File: config.mk
export PLATFORM = ihp-sg13g2
export DESIGN_NAME = sort_stream_feeder
export DESIGN_NICKNAME = d
export VERILOG_FILES = /design/src/rtl/sort_pkg.sv /design/src/rtl/float_to_qfixed.sv /design/src/rtl/sort_stream_feeder.sv
export SDC_FILE = /design/constraint.sdc
export NUM_CORES = 1
export LEC_CHECK = 0
export BUFFER_PORTS_ARGS = -buffer_cell sg13g2_buf_2
export CAP_MARGIN = 20
export CORE_AREA = 18 18 377 380
export DETAILED_ROUTE_END_ITERATION = 7
export DIE_AREA = 0 0 395 398
export HOLD_SLACK_MARGIN = 0.03
export PLACE_DENSITY = 0.5
export RECOVER_POWER = 25
export SLEW_MARGIN = 0
export SYNTH_ARGS = -nofsm -noshare
export SYNTH_HDL_FRONTEND = slang
export SYNTH_SLANG_ARGS = --single-unit
File: constraint.sdc
create_clock -name clk -period 3.6 [get_ports clk]
set_clock_uncertainty 0.15 [all_clocks]
set_input_delay 0 -clock clk [delete_from_list [all_inputs] [get_ports clk]]
set_output_delay 0 -clock clk [all_outputs]
set_load 0.03 [all_outputs]
File: src/rtl/sort_pkg.sv
// Shared defaults, FSM encoding and Q-format saturation constants for the sort feeder.
package sort_pkg;
  localparam int SORT_N = 23;
  localparam int SORT_M = 8;
  localparam int SORT_L = SORT_N + SORT_M + 1;
  localparam int SORT_K = 10;
  localparam int SORT_S = $clog2(SORT_K) + 1;

  typedef enum logic [1:0] {
    IDLE   = 2'd0,
    START  = 2'd1,
    STREAM = 2'd2
  } state_t;

  localparam logic [31:0] Q_MAX = 32'h7FFF_FFFF;
  localparam logic [31:0] Q_MIN = 32'h8000_0000;
endpackage

File: src/rtl/float_to_qfixed.sv
// IEEE-754 single to signed Q(M).(N) in a 32-bit word: truncates toward zero, saturates on overflow/Inf/NaN.
module float_to_qfixed
  import sort_pkg::*;
#(
  parameter int N = SORT_N,
  parameter int M = SORT_M
) (
  input  logic [31:0] f,
  output logic [31:0] q
);
  logic [31:0] mag;
  int          e;
  int          sh;

  always_comb begin
    e   = int'({24'd0, f[30:23]}) - 127;
    // mantissa LSB already weighs 2^-23, so re-align to the 2^-N grid
    sh  = e + N - 23;
    mag = '0;
    if (sh >= 0)
      mag = {8'd0, 1'b1, f[22:0]} << sh[4:0];
    else if (sh > -32)
      mag = {8'd0, 1'b1, f[22:0]} >> 5'(-sh);

    if (f[30:23] == 8'd0)
      q = '0;
    else if (f[30:23] == 8'hFF)
      q = (f[31] && f[22:0] == 23'd0) ? Q_MIN : Q_MAX;
    else if (e >= M)
      q = f[31] ? Q_MIN : Q_MAX;
    else
      q = f[31] ? -mag : mag;
  end
endmodule

File: src/rtl/sort_stream_feeder.sv
// Buffers K host words and replays them to the sorter as start pulse + K-word burst.
// Define FLOAT_IN_EN to accept IEEE-754 singles on wr_data and store them as Q(M).(N).
module sort_stream_feeder
  import sort_pkg::*;
#(
  parameter int N = SORT_N,
  parameter int M = SORT_M,
  parameter int L = N + M + 1,
  parameter int K = SORT_K,
  parameter int S = $clog2(K) + 1
) (
  input  logic         clk,
  input  logic         reset,
  input  logic         wr_en,
  input  logic [S-1:0] wr_addr,
  input  logic [L-1:0] wr_data,
  input  logic         go,
  output logic         start,
  output logic [L-1:0] inp_raw,
  output logic [S-1:0] word_idx,
  output logic         busy,
  output logic         done,
  output logic         wr_err
);
  localparam int           AW    = (K > 1) ? $clog2(K) : 1;
  localparam logic [S-1:0] KS    = S'(K);
  localparam logic [S-1:0] KLAST = S'(K - 1);

  state_t         state, state_nx;
  logic [L-1:0]   mem [K];
  logic [L-1:0]   wval;
  logic           wr_ok;
  logic           start_nx, busy_nx, done_nx;
  logic [L-1:0]   inp_nx;
  logic [S-1:0]   idx_nx;

`ifdef FLOAT_IN_EN
  float_to_qfixed #(.N(N), .M(M)) u_cvt (
    .f (wr_data),
    .q (wval)
  );
`else
  assign wval = wr_data;
`endif

  // the done cycle is IDLE, so writes and a fresh go are both legal there
  assign wr_ok = wr_en && (state == IDLE) && (wr_addr < KS);

  always_ff @(posedge clk) begin
    if (reset) state <= IDLE;
    else       state <= state_nx;
  end

  always_comb begin
    state_nx = state;
    case (state)
      IDLE:    if (go) state_nx = START;
      START:   state_nx = STREAM;
      STREAM:  if (word_idx == KLAST) state_nx = IDLE;
      default: state_nx = IDLE;
    endcase
  end

  // word_idx doubles as the stream counter; outputs are the registered copy of these
  always_comb begin
    start_nx = 1'b0;
    busy_nx  = 1'b0;
    done_nx  = 1'b0;
    inp_nx   = '0;
    idx_nx   = '0;
    case (state)
      IDLE: if (go) begin
        start_nx = 1'b1;
        busy_nx  = 1'b1;
      end
      START: begin
        busy_nx = 1'b1;
        inp_nx  = mem[0];
      end
      STREAM: begin
        if (word_idx == KLAST) begin
          done_nx = 1'b1;
        end else begin
          busy_nx = 1'b1;
          idx_nx  = word_idx + S'(1);
          inp_nx  = mem[idx_nx[AW-1:0]];
        end
      end
      default: ;
    endcase
  end

  always_ff @(posedge clk) begin
    if (reset) begin
      start    <= 1'b0;
      busy     <= 1'b0;
      done     <= 1'b0;
      inp_raw  <= '0;
      word_idx <= '0;
      wr_err   <= 1'b0;
      for (int i = 0; i < K; i++) mem[i] <= '0;
    end else begin
      start    <= start_nx;
      busy     <= busy_nx;
      done     <= done_nx;
      inp_raw  <= inp_nx;
      word_idx <= idx_nx;
      wr_err   <= wr_en && !wr_ok;
      if (wr_ok) mem[wr_addr[AW-1:0]] <= wval;
    end
  end
endmodule

==> run summary, run 1 <==
drt drc: 0
crit path DAT: 2.42 ns
Metal3 WL: 33,600 um
area of the die: 157,000 um2
status: finished clean
gr ovfl total: 0
final core utilization: 29.5%
# diodes: 0
IO Port Bufs: 81
Die Wd: 395 um
Nets: 2,309
post-CTS setup buffer count: 0
share of layout cells above drive strength 1: 4.63%
minimum clock period: 2.41 ns
post-synthesis average cell area: 19.1 um2
peak supply drop: 0.00868 V
area leader, netlist: dfrbpq_1
WHS: 0.111 ns
Via density: 6.03
Routability Congestion: 0.458
final period utilization: 67.0%
RSZ-0062 raised after global routing: no
drt wl/cell: 32.1 um
required time worst endpoint: 3.61 ns
fin area: 38,000 um2
Mapped Area: 32,000 um2
Max clock buf depth: 3
routed via count: 13,679
largest net degree at the start of global routing: 9
GRT Util Overall: 5.96%
Yosys Warn Count: 4
HPWL Detailed: 56,500 um
Max Fclk: 415 MHz
Clock Latency Late Sink: 0.28 ns
number of global-route vias before repair: 14,370
critical path class: reg -> reg
area delta synth->final: 18.8%
tapcells inserted: 0
IO Count: 82
chip height: 398 um
Slew Limit Headroom: 71.4%
Detailed Route Iter0 Violations: 611
Post-DP Area: 34,700 um2
Post-synth top cells: o21ai_1 (399), dfrbpq_1 (363), nand3_1 (265)
Std-Cell Rows: 95
antenna violations before repair: 0
Seq/Total Area, Yosys: 55.6%
Synth cell types: 32
Worst Max-Slew Pin Slew: 0.717 ns
Pins Over Slew Limit: 0
core area: 129,000 um2
Routed Wire Length: 72,900 um
Initial DRT Pass Iterations: 5
top cell type's share of synthesized area: 55.6%
DRT antenna net count: 0
Worst Path Max Fanout: 7
Initial Util: 24.8%
max-cap violation count: 0
TritonCTS clock tree: built
LEAKAGE: 5.85 uW
max-fanout violation count: 0
global-route wire length before repair: 108,000 um
Clock Pin Slew Worst Setup and Hold Paths: 0.03 ns
CP Capture Type: flop
total CTS buffers: 55
cell area power density: 246 nW/um2
Final Hold Fails: 0
Yosys reg bits: 363
Synth Flop Type: dfrbpq_1
final setup fails: 0
CP Launch Type: flop
setup TNS: 0 ns
Root Driver: buf_16
Hold Crit Class: in -> reg
Mapped Cells: 1,675
# fillers: 8,518
CTS Sinks: 363
CTS H-Tree Depth: 3
Synth area leaders: dfrbpq_1 (56%), o21ai_1 (11%), nand3_1 (7.5%), mux4_1 (7.0%), nand2_1 (3.9%)
Metal2 Wirelength: 37,900 um
most frequent cell after synthesis: o21ai_1
length of routed Metal4 wiring: 1390 um
-- sequential cells by signal (all words and copies together) (netlist names) --
register,count
mem,320
word_idx,5
start,1
inp_raw,32
busy,1
done,1
state,2
wr_err,1
-- metal layers --
layer	vias to the layer above	track usage [%]	part of all wire (%)
Metal1	7153	-	-
Metal2	6345	13.9	52
Metal3	179	10.1	46
Metal4	2	0.164	1.9
Metal5	-	0	0.016
-- final timing paths --
kind | start | end | slack (ns) | cells after the start
max | state[1] | mem[5][21] | 1.19 | 7
min | wr_data[0] | mem[5][0] | 0.11 | 4
max reg2reg | state[1] | mem[5][21] | 1.19 | 7
min reg2reg | mem[9][2] | mem[9][2] | 0.13 | 2
-- power by group --
group / total [uW] / internal (uW) / switching, uW
sequential: 5490 / 5490 / 5.82
clock: 3600 / 2340 / 1250
combinational: 270 / 93.9 / 176
total: 9360 / 7920 / 1430
-- cell families (layout without fill, tap and decap cells) --
logic type                Yosys count  count (layout)  synth area share (%)
other                               1             363                0.0227
DFF                               363             363                  55.6
AOI/OAI and AO/OA                 485             485                  14.1
muxes                              76              76                  8.00
and+or+nand+nor                   532             532                  14.3
xor gates and xnor gates            3               3                 0.136
buffers and inverters             215             447                  7.83
-- final cells by class --
| class | instances | area, um2 | area share (%) |
|---|---|---|---|
| clock buffers | 58 | 2630 | 6.92 |
| inverters | 19 | 105 | 0.277 |
| flip-flops and latches | 363 | 17800 | 46.8 |
| multi-input cells | 1096 | 11700 | 30.7 |
| repair buffers | 370 | 3180 | 8.36 |
| tie cells | 363 | 2630 | 6.93 |
-- worst max-delay path, cell delays in order (launching register included) --
cell	delay, ns
dfrbpq_1	0.19
or2_1	0.21
nor4_1	0.37
and4_1	0.42
nand2_1	0.11
dlygate4sd3_1	0.40
o21ai_1	0.04
dlygate4sd3_1	0.39
-- timing repair --
item / in CTS / in global routing
gates resized for setup: 0 / 0
hold buffers: 46 / 0
hold endpoints to repair: 282 / 0
-- through the flow --
stage / std cells / total power, uW / setup slack (ns)
after global routing: 2269 / 9560 / 1.00
final: 2269 / 9360 / 1.19
after global placement: 2165 / 5770 / 1.33
after CTS: 2269 / 9380 / 1.18
after floorplan: 2037 / 5710 / 2.19
after detailed placement: 2165 / 5770 / 1.30
-- layout by cell type (no fill, tap or decap), drive strengths merged, types with 3 or more instances in the layout --
cell type,instances
o21ai,399
nor2,35
nor3,9
nand3,265
mux4,59
inv,19
and3,5
mux2,17
a21o,21
and4,3
or2,13
dlygate4sd3,46
dfrbpq,363
buf,382
a22oi,18
a21oi,47
nand2b,9
xnor2,3
tiehi,363
nor4,11
nand4,4
nand2,172
No activity file was read; power rests on OpenSTA's default activity.
==> run 2, diff against run 1 <==
==> constraint.sdc (replaced) <==
create_clock -name clk -period 2.53 [get_ports clk]
set_clock_uncertainty 0.15 [all_clocks]
set_input_delay 0 -clock clk [delete_from_list [all_inputs] [get_ports clk]]
set_output_delay 0 -clock clk [all_outputs]
set_load 0.03 [all_outputs]
==> run 2 against run 1 <==
  * Hold slack worse by 0.037 ns
  * Via count rose by 2.0%
  * Register-to-register slack worse by 0.76 ns
  * Clock power up 42%
  * Cell area up 0.17%
  * First-iteration DRC count increased by 18%
  * Largest power group unchanged
  * Global-route usage rose by 0.12 points
  * Wire length increased by 2.2%
  * Clock-buffer cell count unchanged
  * Sequential power increased by 42%
==> run summary, run 2 (synthesis gave the netlist of run 1 again) <==
Nets: 2,321
status: finished clean
cell area power density: 349 nW/um2
final core utilization: 29.6%
Max clock buf depth: 3
Pint: 11,300 uW
total CTS buffers: 55
CTS Sinks: 363
required time worst endpoint: 2.53 ns
Initial DRT Pass Iterations: 5
antenna violations before repair: 1
drt drc: 0
chip height: 398 um
final period utilization: 83.3%
# diodes: 0
most frequent cells in the layout: o21ai_1 (399), dfrbpq_1 (363), tiehi (363)
area delta synth->final: 19.0%
Comb power frac: 2.9%
drt wl/cell: 32.7 um
Root Driver: buf_16
routed via count: 13,951
peak supply drop: 0.0167 V
Worst Max-Slew Pin Slew: 0.546 ns
Pins Over Slew Limit: 0
most common cell after layout, fill and taps aside: o21ai_1
LEAKAGE: 5.83 uW
IO Count: 82
global-route wire length before repair: 110,000 um
Largest regs: mem (320), inp_raw (32), word_idx (5)
crit path DAT: 2.11 ns
TritonCTS clock tree: built
Hold Crit Class: in -> reg
Reg with most FFs: mem
Clk network pwr share: 38.4%
Initial Util: 24.8%
CP Launch Type: flop
number of flip-flops in the largest register: 320
number of global-route vias before repair: 14,539
CTS H-Tree Depth: 3
IO Port Bufs: 81
Detailed Route Iter0 Violations: 719
Final WS setup: 0.423 ns
HPWL Detailed: 58,100 um
Routability Congestion: 0.456
GRT Util Overall: 6.08%
DRT antenna net count: 0
post-cts sizing count: 0
Routed Wire Length: 74,500 um
register share of total power: 58.8%
CP Capture Type: flop
RSZ-0062 raised after global routing: no
Clock Latency Late Sink: 0.28 ns
core area: 129,000 um2
gr ovfl total: 0
share of layout cells above drive strength 1: 5.09%
area of the die: 157,000 um2
Worst Path Max Fanout: 6
Slew Limit Headroom: 78.2%
final setup fails: 0
worst slack, placed: 0.480 ns
R2R Setup Slk: 0.42 ns
Sw Pwr: 2020 uW
Std-Cell Rows: 95
Via density: 6.12
Max Fclk: 475 MHz
Die Wd: 395 um
setup TNS: 0 ns
tapcells inserted: 0
max-cap violation count: 0
critical path class: reg -> reg
max-fanout violation count: 0
minimum clock period: 2.11 ns
Sw Share: 15.2%
Final Hold Fails: 0
largest net degree at the start of global routing: 9
Clock Pin Slew Worst Setup and Hold Paths: 0.03 ns
==> run 2: cell types whose count changed in the layout (fill, tap and decap cells not counted) <==
cell,delta
buf_4,+2
dlygate4sd3_1,-6
buf_2,+9
buf_1,+7
==> run 2: stage by stage <==
step           std cells  total power (uW)  cell area (um2)  hold WS (ns)
3_5_place_dp        2183              8220            34900        0.0260
6_report            2281             13300            38100        0.0742
4_1_cts             2281             13300            38200        0.0323
3_3_place_gp        2183              8220            34900        0.0211
2_1_floorplan       2037              8120            34600       -0.0644
5_1_grt             2281             13600            38100        0.0467
==> run 2: path summary, 6_finish.rpt <==
| check | from | end | cells past startpoint |
|---|---|---|---|
| hold / removal | wr_addr[3] | mem[2][2] | 5 |
| setup / recovery | state[1] | mem[7][27] | 5 |
| hold reg to reg | mem[9][17] | mem[9][17] | 2 |
| setup reg to reg | state[1] | mem[7][27] | 5 |
==> run 2: power groups by stage <==
| stage | combinational, uW | clock [uW] | sequential, uW |
|---|---|---|---|
| global placement | 338 | 0 | 7880 |
| CTS | 381 | 5150 | 7810 |
| floorplan | 244 | 0 | 7880 |
| finish | 384 | 5100 | 7810 |
| detailed placement | 341 | 0 | 7880 |
| global route | 427 | 5360 | 7810 |
==> run 2: layout make-up <==
cell class                      count  area, um2
Sequential cell                   363      17800
Tie cell                          363       2630
Fill cell                        8627      90700
Inverter                           19        105
Timing Repair Buffer              382       3240
Clock buffer                       58       2630
Multi-Input combinational cell   1096      11700
==> run 2: what timing repair did <==
item	4_1_cts	5_1_grt
hold buffers	40	0
endpoints found under the hold margin	236	0
setup buffers	0	0
endpoints found under the setup margin	0	0
==> run 2: routing by layer <==
metal | share of wire [%] | wire (um) | track usage (%) | vias to the layer above
Metal4 | 2.3 | 1720 | 0.0528 | 0
Metal2 | 50 | 37400 | 14.0 | 6538
Metal5 | 0 | 0 | 0 | -
Metal1 | - | - | - | 7164
Metal3 | 48 | 35400 | 10.6 | 249
==> run 2: worst max-delay path: stages, from the launching register on <==
cell and delay [ns]:
dfrbpq_1 0.19, or2_1 0.22, nor4_2 0.23, nand4_1 0.52, dlygate4sd3_1 0.59, o21ai_1 0.08
==> run 3, diff against run 2 <==
--- a/config.mk
+++ b/config.mk
@@ -11,7 +11,7 @@
 export DETAILED_ROUTE_END_ITERATION = 7
 export DIE_AREA = 0 0 395 398
 export HOLD_SLACK_MARGIN = 0.03
-export PLACE_DENSITY = 0.5
+export PLACE_DENSITY = 0.51
 export RECOVER_POWER = 25
 export SLEW_MARGIN = 0
 export SYNTH_ARGS = -nofsm -noshare
==> constraint.sdc (replaced) <==
create_clock -name clk -period 1.8 [get_ports clk]
set_clock_uncertainty 0.15 [all_clocks]
set_input_delay 0 -clock clk [delete_from_list [all_inputs] [get_ports clk]]
set_output_delay 0 -clock clk [all_outputs]
set_load 0.03 [all_outputs]
==> run 3 against run 2 <==
  * Utilization is 0.66 points higher
  * Cell area is 2.2% higher
  * Largest power group unchanged
  * Sequential share of layout area is 1.0 points lower
  * Worst setup slack worse by 0.32 ns
  * Cell count is 2.1% higher
  * Global-route usage is 0.13 points lower
  * Non-clock buffer count is 47 higher
==> run summary, run 3 (synthesis gave the netlist of run 1 again) <==
status: finished clean
critical path class: in -> reg
Clock Pin Slew Worst Setup and Hold Paths: 0.02 ns
Pins Over Slew Limit: 0
Max Fclk: 588 MHz
chip height: 398 um
peak supply drop: 0.00634 V
Slew Limit Headroom: 79.6%
cell area power density: 481 nW/um2
CP Capture Type: flop
minimum clock period: 1.70 ns
Comb power frac: 3.0%
worst slack, placed: 0.0771 ns
TritonCTS clock tree: built
RSZ-0062 raised after global routing: yes
Std-Cell Rows: 95
Buf+Inv Stages, Crit Path: 8
Routability Congestion: 0.456
# fillers: 8,483
non-filler instance count after layout: 2,328
Nets: 2,368
WP depth: 10
Max clock buf depth: 3
antenna violations before repair: 0
area delta synth->final: 21.7%
Multi-input gate area: 11,700 um2
total power: 18,700 uW
FF/Latch Area: 17,800 um2
final setup fails: 0
core area: 129,000 um2
global-route wire length before repair: 108,000 um
gr ovfl total: 0
crit path DAT: 1.70 ns
most common cell after layout, fill and taps aside: o21ai_1
drt wl/cell: 31.3 um
Worst Path Max Fanout: 8
Routed Wire Length: 72,800 um
Reg with most FFs: mem
required time worst endpoint: 1.80 ns
Clk network pwr share: 38.3%
Metal3 WL: 34,300 um
register share of total power: 58.7%
CTS H-Tree Depth: 3
Initial DRT Pass Iterations: 5
Final Hold Fails: 0
Final WS setup: 0.0991 ns
max-cap violation count: 0
Initial Util: 24.8%
Metal2 Wirelength: 36,600 um
max-fanout violation count: 0
slowest library cell on the worst path: dlygate4sd3_1
CP cell instances: dlygate4sd3_1 -> buf_2 -> inv_1 -> buf_1 -> buf_2 -> buf_1 -> buf_1 -> buf_1 -> nand3_1 -> o21ai_1
Worst Max-Slew Pin Slew: 0.512 ns
Sw Pwr: 2830 uW
IO Port Bufs: 81
Cells after DPL: 2,226
Clock Latency Late Sink: 0.28 ns
largest net degree at the start of global routing: 9
CP Launch Type: input pin
worst hold stages: 6
LEAKAGE: 5.81 uW
drt drc: 0
Detailed Route Iter0 Violations: 654
Hold Crit Class: in -> reg
DRT antenna net count: 0
share of layout cells above drive strength 1: 8.46%
IO Count: 82
CP most frequent cell: buf_1
GRT Util Overall: 5.95%
length of routed Metal4 wiring: 1880 um
Root Driver: buf_16
final core utilization: 30.2%
Largest regs: mem (320), inp_raw (32), word_idx (5)
# diodes: 0
CP top delay family: buffers and inverters
CTS Sinks: 363
HP Start: wr_addr[4]
area of the die: 157,000 um2
routed via count: 13,977
final period utilization: 94.5%
Via density: 6.00
Die Wd: 395 um
Sw Share: 15.1%
HPWL Detailed: 57,600 um
tapcells inserted: 0
total CTS buffers: 55
Worst R2R Start: state[1]
delay of the slowest critical-path stage: 0.37 ns
Worst Reg-to-Reg Cells: 9
Worst Setup SP: reset
number of flip-flops in the largest register: 320
number of global-route vias before repair: 14,418
Pint: 15,900 uW
most frequent cells in the layout: o21ai_1 (399), dfrbpq_1 (363), tiehi (363)
==> run 3: cell types whose count changed in the layout (fill, tap and decap cells not counted), moves of 14 or more <==
cell,before,now
buf_8,0,14
buf_4,2,20
buf_2,49,95
buf_1,291,258
==> run 3: cell type report <==
class	instances	area share [%]
sequential	363	45.7
multi-input combinational	1096	30.0
timing repair buffer	429	10.5
tie	363	6.77
clock buffer	58	6.76
inverter	19	0.271
==> run 3: final timing paths <==
kind	endpoint	slack, ns
worst max-delay path	mem[3][28]	0.1
worst min-delay path	mem[4][9]	0.09
worst max register to register	mem[3][9]	0.12
worst min register to register	mem[9][1]	0.13
==> run 3: worst register-to-register path, stage delays in order, from the launching register on <==
cell and delay [ns]:
dfrbpq_1 0.19, or2_2 0.21, nor4_2 0.24, buf_1 0.12
nand3_1 0.11, buf_4 0.13, buf_8 0.10, buf_1 0.17
nand3_1 0.09, o21ai_1 0.05
==> run 3: repair_timing <==
| item | in CTS | in global routing |
|---|---|---|
| setup endpoints to repair | 0 | 41 |
| resized for setup | 0 | 2 |
| hold endpoints to repair | 311 | 0 |
| setup buffers | 0 | 3 |
| hold buffers | 42 | 0 |
==> run 3: per-stage QoR <==
stage	hold slack [ns]	cell area, um2	setup TNS, ns
2_1_floorplan	-0.0644	34600	0
3_3_place_gp	0.0216	35700	0
3_5_place_dp	0.0283	35700	0
4_1_cts	0.0306	39000	0
5_1_grt	0.0799	38900	-0.117
6_report	0.0936	38900	0
==> run 3: routing by layer <==
layer   up-vias  global-route usage, %  share of wire (%)
Metal1     7255                      -                  -
Metal2     6455                   13.7                 50
Metal3      267                   10.3                 47
Metal4        0                  0.121                2.6
Metal5        -                      0                  0
==> run 3: power by group through the flow <==
stage	Sequential (uW)	Combinational, uW	Clock [uW]
after global routing	11000	629	7520
after global placement	11100	502	0
final	11000	568	7160
after detailed placement	11100	503	0
after CTS	11000	563	7230
after floorplan	11100	342	0
